**config.mk**
```make
export PLATFORM = asap7
export DESIGN_NAME = mc_ctl
export DESIGN_NICKNAME = d
export VERILOG_FILES = /design/src/rtl/mc_ctl.sv
export SDC_FILE = /design/constraint.sdc
export NUM_CORES = 1
export LEC_CHECK = 0
export ABC_AREA = 1
export BUFFER_PORTS_ARGS = -buffer_cell BUFx2_ASAP7_75t_R
export CAP_MARGIN = 0
export CORE_ASPECT_RATIO = 1.1
export CORE_MARGIN = 1
export CORE_UTILIZATION = 35
export CORNER = BC
export CTS_CLUSTER_DIAMETER = 5
export CTS_CLUSTER_SIZE = 30
export DETAILED_ROUTE_END_ITERATION = 7
export GPL_TIMING_DRIVEN = 0
export PLACE_DENSITY = 0.65
export REMOVE_ABC_BUFFERS = 1
export SYNTH_ARGS = -nofsm -noshare
export SYNTH_HDL_FRONTEND = slang
export SYNTH_SLANG_ARGS = --single-unit
```
**constraint.sdc**
```tcl
# times in ps, capacitances in fF
create_clock -name clk -period 370 [get_ports clk]
set_input_delay 18.5 -clock clk [delete_from_list [all_inputs] [get_ports clk]]
set_output_delay 18.5 -clock clk [all_outputs]
set_load 10 [all_outputs]
```
**src/rtl/mc_ctl.sv**
```systemverilog
// mc_ctl: multi-cycle control FSM (FETCH/DECODE/EXEC/MEM/WB/TRAP) with a memory
// ready timeout and interrupts taken at instruction boundaries. Option macro: ILLOP_TRAP_EN.
module mc_ctl #(
    parameter int N_IRQ        = 4,
    parameter int ALUOP_W      = 5,
    parameter int MEM_WAIT_MAX = 15
) (
    input  logic               clk,
    input  logic               reset,
    input  logic [N_IRQ-1:0]   irq,
    input  logic [N_IRQ-1:0]   irq_mask,
    input  logic               supervisorBit,
    input  logic [5:0]         opCode,
    input  logic [5:0]         funct,
    input  logic               mem_ready,
    output logic               PCWrite,
    output logic               IRWrite,
    output logic [1:0]         RegDst,
    output logic               ALUSrc,
    output logic               RegWrite,
    output logic               MemWrite,
    output logic               MemRead,
    output logic               MemToReg,
    output logic [ALUOP_W-1:0] ALUOp,
    output logic               ASel,
    output logic               Branch,
    output logic               BranchControl,
    output logic [1:0]         Jump,
    output logic               illOp,
    output logic               bus_err,
    output logic [N_IRQ-1:0]   irq_ack,
    output logic [2:0]         state
);

    localparam logic [2:0] S_FETCH  = 3'd0;
    localparam logic [2:0] S_DECODE = 3'd1;
    localparam logic [2:0] S_EXEC   = 3'd2;
    localparam logic [2:0] S_MEM    = 3'd3;
    localparam logic [2:0] S_WB     = 3'd4;
    localparam logic [2:0] S_TRAP   = 3'd5;

    localparam logic [3:0] C_NOP   = 4'd0;
    localparam logic [3:0] C_ALU_R = 4'd1;
    localparam logic [3:0] C_SHIFT = 4'd2;
    localparam logic [3:0] C_ALU_I = 4'd3;
    localparam logic [3:0] C_LW    = 4'd4;
    localparam logic [3:0] C_SW    = 4'd5;
    localparam logic [3:0] C_J     = 4'd6;
    localparam logic [3:0] C_JR    = 4'd7;
    localparam logic [3:0] C_JAL   = 4'd8;
    localparam logic [3:0] C_BEQ   = 4'd9;
    localparam logic [3:0] C_BNE   = 4'd10;

    localparam logic [ALUOP_W-1:0] ALU_ADD  = ALUOP_W'(5'b00000);
    localparam logic [ALUOP_W-1:0] ALU_SUB  = ALUOP_W'(5'b00001);
    localparam logic [ALUOP_W-1:0] ALU_SLT  = ALUOP_W'(5'b00111);
    localparam logic [ALUOP_W-1:0] ALU_SLL  = ALUOP_W'(5'b01000);
    localparam logic [ALUOP_W-1:0] ALU_SRL  = ALUOP_W'(5'b01001);
    localparam logic [ALUOP_W-1:0] ALU_SRA  = ALUOP_W'(5'b01011);
    localparam logic [ALUOP_W-1:0] ALU_NOR  = ALUOP_W'(5'b10001);
    localparam logic [ALUOP_W-1:0] ALU_XOR  = ALUOP_W'(5'b10110);
    localparam logic [ALUOP_W-1:0] ALU_AND  = ALUOP_W'(5'b11000);
    localparam logic [ALUOP_W-1:0] ALU_LINK = ALUOP_W'(5'b11010);
    localparam logic [ALUOP_W-1:0] ALU_OR   = ALUOP_W'(5'b11110);

    localparam int WAIT_W = $clog2(MEM_WAIT_MAX + 1);
    localparam logic [WAIT_W-1:0] WAIT_LIMIT = WAIT_W'(MEM_WAIT_MAX);

`ifdef ILLOP_TRAP_EN
    localparam bit ILL_TRAP = 1'b1;
`else
    localparam bit ILL_TRAP = 1'b0;
`endif

    typedef struct packed {
        logic [3:0]         cls;
        logic [1:0]         regdst;
        logic               alusrc;
        logic               asel;
        logic [ALUOP_W-1:0] aluop;
    } dec_t;

    logic [2:0]        state_q, state_d;
    logic [WAIT_W-1:0] wait_q, wait_d;
    dec_t              dec_q, dec_d;
    logic              dec_ill;
    logic [N_IRQ-1:0]  pending, irq_lowest;
    logic              take_irq, timed_out, at_boundary;

    assign pending    = irq & ~irq_mask;
    assign irq_lowest = pending & (~pending + N_IRQ'(1));
    assign take_irq   = (|pending) && !supervisorBit;
    assign timed_out  = (wait_q == WAIT_LIMIT);
    assign state      = state_q;

    // Unrecognised encodings leave dec_d all-zero, which executes as a no-op.
    always_comb begin
        // NOTE: every combinational output gets a default first so no path can infer a latch.
        dec_d   = '0;
        dec_ill = 1'b0;
        case (opCode)
            6'b000000: begin
                dec_d.cls = C_ALU_R;
                case (funct)
                    6'b000000: begin dec_d.cls = C_SHIFT; dec_d.alusrc = 1'b1; dec_d.aluop = ALU_SLL; end
                    6'b000010: begin dec_d.cls = C_SHIFT; dec_d.alusrc = 1'b1; dec_d.aluop = ALU_SRL; end
                    6'b000011: begin dec_d.cls = C_SHIFT; dec_d.alusrc = 1'b1; dec_d.aluop = ALU_SRA; end
                    6'b100000: dec_d.aluop = ALU_ADD;
                    6'b100010: dec_d.aluop = ALU_SUB;
                    6'b100100: dec_d.aluop = ALU_AND;
                    6'b100101: dec_d.aluop = ALU_OR;
                    6'b100110: dec_d.aluop = ALU_XOR;
                    6'b100111: dec_d.aluop = ALU_NOR;
                    6'b101010: dec_d.aluop = ALU_SLT;
                    6'b001000: dec_d.cls = C_JR;
                    default: begin dec_d.cls = C_NOP; dec_ill = 1'b1; end
                endcase
            end
            6'b000010: dec_d.cls = C_J;
            6'b000011: begin
                dec_d.cls    = C_JAL;
                dec_d.regdst = 2'b11;
                dec_d.asel   = 1'b1;
                dec_d.aluop  = ALU_LINK;
            end
            6'b000100: begin dec_d.cls = C_BEQ; dec_d.aluop = ALU_SUB; end
            6'b000101: begin dec_d.cls = C_BNE; dec_d.aluop = ALU_SUB; end
            6'b001000, 6'b001100, 6'b001101, 6'b001110: begin
                dec_d.cls    = C_ALU_I;
                dec_d.regdst = 2'b01;
                dec_d.alusrc = 1'b1;
                case (opCode[1:0])
                    2'b00:   dec_d.aluop = (opCode[2]) ? ALU_AND : ALU_ADD;
                    2'b01:   dec_d.aluop = ALU_OR;
                    default: dec_d.aluop = ALU_XOR;
                endcase
            end
            6'b100011: begin dec_d.cls = C_LW; dec_d.alusrc = 1'b1; dec_d.aluop = ALU_ADD; end
            6'b101011: begin dec_d.cls = C_SW; dec_d.alusrc = 1'b1; dec_d.aluop = ALU_ADD; end
            default:   dec_ill = 1'b1;
        endcase
    end

    // Outputs are forced low while reset is high so an in-flight access drops at once.
    always_comb begin
        state_d       = state_q;
        at_boundary   = 1'b0;
        PCWrite       = 1'b0;
        IRWrite       = 1'b0;
        RegDst        = 2'b00;
        ALUSrc        = 1'b0;
        RegWrite      = 1'b0;
        MemWrite      = 1'b0;
        MemRead       = 1'b0;
        MemToReg      = 1'b0;
        ALUOp         = '0;
        ASel          = 1'b0;
        Branch        = 1'b0;
        BranchControl = 1'b0;
        Jump          = 2'b00;
        illOp         = 1'b0;
        bus_err       = 1'b0;
        irq_ack       = '0;
        if (!reset) begin
            case (state_q)
                S_FETCH: begin
                    if (timed_out) begin
                        bus_err = 1'b1;
                        state_d = S_TRAP;
                    end else begin
                        MemRead = 1'b1;
                        if (mem_ready) begin
                            IRWrite = 1'b1;
                            PCWrite = 1'b1;
                            ALUOp   = ALU_ADD;
                            state_d = S_DECODE;
                        end
                    end
                end
                S_DECODE: begin
                    if (ILL_TRAP && dec_ill) begin
                        illOp   = 1'b1;
                        state_d = S_TRAP;
                    end else begin
                        state_d = S_EXEC;
                    end
                end
                S_EXEC: begin
                    RegDst = dec_q.regdst;
                    ALUSrc = dec_q.alusrc;
                    ASel   = dec_q.asel;
                    ALUOp  = dec_q.aluop;
                    case (dec_q.cls)
                        C_J:   begin Jump = 2'b01; PCWrite = 1'b1; at_boundary = 1'b1; end
                        C_JR:  begin Jump = 2'b10; PCWrite = 1'b1; at_boundary = 1'b1; end
                        C_BEQ: begin Branch = 1'b1; PCWrite = 1'b1; at_boundary = 1'b1; end
                        C_BNE: begin
                            Branch        = 1'b1;
                            BranchControl = 1'b1;
                            PCWrite       = 1'b1;
                            at_boundary   = 1'b1;
                        end
                        C_JAL: begin Jump = 2'b01; PCWrite = 1'b1; state_d = S_WB; end
                        C_LW, C_SW:                 state_d = S_MEM;
                        C_ALU_R, C_SHIFT, C_ALU_I:  state_d = S_WB;
                        default:                    at_boundary = 1'b1;
                    endcase
                end
                S_MEM: begin
                    if (timed_out) begin
                        bus_err = 1'b1;
                        state_d = S_TRAP;
                    end else begin
                        MemRead  = (dec_q.cls == C_LW);
                        MemWrite = (dec_q.cls == C_SW);
                        if (mem_ready) begin
                            if (dec_q.cls == C_LW) state_d = S_WB;
                            else                   at_boundary = 1'b1;
                        end
                    end
                end
                S_WB: begin
                    RegWrite    = 1'b1;
                    RegDst      = dec_q.regdst;
                    ALUSrc      = dec_q.alusrc;
                    ASel        = dec_q.asel;
                    ALUOp       = dec_q.aluop;
                    at_boundary = 1'b1;
                    if (dec_q.cls == C_LW) begin
                        MemToReg = 1'b1;
                        RegDst   = 2'b01;
                    end
                end
                S_TRAP: begin
                    RegDst   = 2'b10;
                    RegWrite = 1'b1;
                    ALUOp    = ALU_LINK;
                    ASel     = 1'b1;
                    PCWrite  = 1'b1;
                    state_d  = S_FETCH;
                end
                default: state_d = S_FETCH;
            endcase
            if (at_boundary) begin
                if (take_irq) begin
                    irq_ack = irq_lowest;
                    state_d = S_TRAP;
                end else begin
                    state_d = S_FETCH;
                end
            end
        end
    end

    always_comb begin
        wait_d = '0;
        if ((state_d == state_q) && !mem_ready && (state_q == S_FETCH || state_q == S_MEM))
            wait_d = wait_q + WAIT_W'(1);
    end

    // NOTE: sequential state uses non-blocking assignments so every register samples pre-edge values.
    always_ff @(posedge clk or posedge reset) begin
        if (reset) begin
            state_q <= S_FETCH;
            wait_q  <= '0;
            dec_q   <= '0;
        end else begin
            state_q <= state_d;
            wait_q  <= wait_d;
            if (state_q == S_DECODE)
                dec_q <= dec_d;
        end
    end

endmodule

```
== Yosys cells after proc, flatten, opt, wreduce, memory -nomap -nowiden ==
Cells that the tools add are included.

* Flip-flop bits (word level): 20
* Output and inout port bits: 28
* Logic and storage cells: 146

* Add/subtract/negate cells: 2
* Equality and inequality tests: 38
* Muxes and demuxes: 70
* Bitwise operators: 4
* Reduce and logical (&&, ||, !) cells: 25

{| class="wikitable"
|+ Operators with widths
! operator !! number
|-
| $eq A6 B6 Y1 const B || 9
|-
| $pmux W5 S9 || 1
|-
| $mux W1 || 36
|-
| $pmux W4 S8 || 1
|-
| $eq A6 B4 Y1 const B || 5
|-
| $eq A6 B2 Y1 const B || 4
|-
| $mux W3 || 8
|-
| $pmux W5 S2 || 2
|-
| $pmux W5 S4 || 1
|-
| $eq A4 B3 Y1 const B || 4
|-
| $eq A4 B4 Y1 const B || 4
|-
| $mux W4 || 4
|-
| $pmux W3 S5 || 1
|-
| $reduce_or A2 Y1 || 7
|-
| $eq A6 B3 Y1 const B || 2
|-
| $logic_not A6 Y1 || 2
|-
| $reduce_or A4 Y1 || 3
|-
| $reduce_or A6 Y1 || 2
|-
| $mux W5 || 2
|-
| $pmux W3 S3 || 1
|-
| $add A4 B1 Y4 const B || 2
|-
| $and A4 B4 Y4 || 2
|-
| $eq A4 B2 Y1 const B || 2
|-
| $mux W2 || 4
|-
| other kinds (20) || 30
|}

== Logic depth before layout (Yosys ltp) ==
* Depth in word-level cells: 12
* Gate-level depth with buffers: 12

== Least setup slack after synthesis ==
Ideal clock, no wire load.

* Path kind: flip-flop to output port
* From: reg state_q[0], in the netlist state[0]
* To: out RegDst[1]
* Arrival time: 231.6 ps
* Data required time: 351.5 ps
* Setup slack: 119.9 ps
* Cell stages (with the launch flop): 8
* Buffers on the path: 0
* Cell sequence: DFFASRHQNx1 NAND2x2 NOR2x1 INVx1 AO21x1 INVx2 AO21x1 OA21x2

* Cells in the longest elaborated chain, start to end: 3
* Elaborated cells between the ends (all ways): 5

{| class="wikitable"
|+ RTL lines
! element !! RTL line !! RTL
|-
| from (decl) || 83 || <nowiki>logic [2:0] state_q, state_d;</nowiki>
|-
| from (signal assigned) || 268 || <nowiki>state_q <= state_d;</nowiki>
|-
| $eq A3 B3 Y1 / $eq A3 B2 Y1 (equally long branches) || 165 || <nowiki>case (state_q)</nowiki>
|-
| $pmux W2 S3 * || 165 ||
|-
| $mux W2 * || 164 || <nowiki>if (!reset) begin</nowiki>
|-
| to (decl) || 18 || <nowiki>output logic [1:0] RegDst,</nowiki>
|}

Every way passes the cells marked *; elsewhere a longest branch is shown, timed or not.

== Worst setup path in the final report ==
Ends and elaborated chain as after synthesis.

==> run metrics <==
R2R Setup Slk=83 ps; number of gates resized after cts=0; clock buffer count from CTS=3; total die area=124 um2; CP Depth=8; HP Class=in2reg; CP max stage cell=DFFASRHQNx1; Die Y-Extent=11.6 um; delay-heaviest family, CP=flip-flops; Rel. slew slack=41.0%; # diodes=0; Critical Path Max Stage Delay=68 ps; I/O Pins=52; Setup CP Type=reg2out; post-synthesis cell area=29.2 um2; Yosys reg bits=19; first-pass GRT wire length=992 um; WL per Instance=1.56 um; CP Data Arrival Time=271 ps; CTS tree=built; DRT M2 WL=218 um; count leader, synth=INVx1; clk buf depth=2; Fin. Hold Viols=0; DRC viols=0; Static Leakage=18.9 nW; Core Footprint=81.6 um2; clk root buf=BUFx2; DP Area=34.7 um2; Layout area overhead=20.4%; cell taking the most area after synthesis=DFFASRHQNx1; crit-path cells=NAND2x2 -> NOR2x1 -> INVx1 -> AO21x1 -> INVx2 -> AO21x1 -> OA21x2 -> BUFx2; Avg Cell Area, Syn=0.118 um2; DR vias=2,247; Post-CTS Setup Bufs=0; Ys Warns=1; top cell type's share of synthesized area=24.7%; Overall Global Routing Usage=6.06%; Max Clk Rate=3450 MHz; list of most frequent post-synthesis cells=INVx1 (38), NOR2x1 (30), NAND2x1 (20), DFFASRHQNx1 (19), AND3x1 (17); Sum Neg Setup Slack=0 ps; Seq/Total Area, Yosys=24.7%; distinct cell type count after synthesis=35; DR vias/cell=5.91; status=complete, no violations; I/O Buffers=50; CP startpoint kind=flip-flop; Finished Cell Area=35.2 um2; M4 WL=55 um; Placement Rows=35; Slew @ Worst Pin=189 ps; CP max FO=5; skew final=3.50 ps; Synth area leaders=DFFASRHQNx1 (25%), NOR2x1 (9.0%), NAND2x1 (6.0%); crit end category=output port; grt ovf=0; htree depth=1; Die W=10.7 um; fraction of layout cells with a size suffix above 1=31.6%; CP dominant cell by count=AO21x1; Pre-antenna DRT Iters=3; initial drt markers=73; antenna-violating nets left=0; CTS Sinks=19; predominant post-synthesis flop cell=DFFASRHQNx1; Tcrit/Tclk final=78.2%; GP Congestion=0.546; hold buffers post-CTS=0; hpwl dp=509 um; largest net degree at the start of global routing=30; Crit path required time=352 ps; Setup Viol. Count Final=0; Skew-Pair Late Insertion Delay=35 ps; synthesized instance count=247; Nets=335; Worst R2R Path Depth=7; asr flop ratio synth=100%; max_cap viols=0; Starting Density=35.8%; power per cell area=19,700 nW/um2; Buffers & Inverters on Critical Path=3; Storage cell area=7.20 um2; Total Power Consumption=694 uW; clock slew at reported path FFs=25 ps; vias in the first global route=2,236; Final Critical Period=289 ps; RSZ-0062 raised after global routing=false; M3 WL=303 um; Max Slew Vio Count=0; Finished Core Util=43.1%; area of the multi-input gates=18.6 um2; hold depth=3; FILL cells=470; peak supply drop=4.28 mV; Detailed Route WL=594 um
## registers in the layout (all words and copies together) (netlist names)
name,count
dec_q,12
wait_q,4
state,3
## per-stage QoR
stage	instances	hold slack (ps)	worst slack, ps
2_1_floorplan	256	19.8	98.0
3_3_place_gp	376	39.8	85.9
3_5_place_dp	376	39.9	84.9
4_1_cts	380	1.59	79.7
5_1_grt	380	1.17	71.2
6_report	380	3.15	80.5
## metal layers
layer	global-route usage, %	share of wire (%)	vias to the layer above
M1	-	-	917
M2	12.7	37	1215
M3	12.9	51	93
M4	2.26	9.3	22
M5	1.44	2.9	0
M6	0	0	0
M7	0	0	-
## final timing paths
| path | start | endpoint |
|---|---|---|
| worst max-delay path | state[0] | RegDst[1] |
| worst min register to register | dec_q[3] | dec_q[3] |
| worst min-delay path | reset | state[0] |
| worst max register to register | state[0] | dec_q[3] |
| max in group asynchronous | reset | dec_q[7] |
| min in group asynchronous | reset | dec_q[10] |
## where the power goes
group          internal, mW  switching [mW]  total [mW]
logic                 0.154           0.301       0.455
clock network        0.0293          0.0262      0.0555
registers             0.124          0.0586       0.183
total                 0.308           0.386       0.694
## kinds of logic (layout without fill, tap and decap cells)
family	Yosys count	count (layout)	synth area share, %
and+or+nand+nor	111	111	40.2
buffers and inverters	56	101	11.4
AOI/OAI and AO/OA	57	57	22.4
other	2	20	0.299
xor gates and xnor gates	2	2	1.10
DFF	19	19	24.7
## cells in the final DEF, fill, tap and decap left out, types with 8 or more instances in the layout
cell and count:
BUFx2 53, AOI22x1 11, NOR2x1 30, NAND2x1 20, AND2x2 10, AOI21x1 12, INVx1 38, AO21x1 13
DFFASRHQNx1 19, TIEHIx1 19, AND3x1 17, NAND2x2 8, OAI21x1 8
## cell type report
cell class | count | share of cell area (%)
multi-input combinational | 170 | 52.9
sequential | 19 | 20.5
timing repair buffer | 50 | 10.4
inverter | 47 | 6.67
tap | 70 | 5.80
tie | 20 | 2.49
clock buffer | 4 | 1.29
## worst register-to-register path, stage by stage, from the launching register on
cell,delay (ps)
DFFASRHQNx1,68
INVx3,17
AND3x1,35
INVx1,59
NOR2x1,39
INVx1,27
NOR3x1,17
AOI22x1,13
Note: power is estimated with default switching activity, not from simulation.
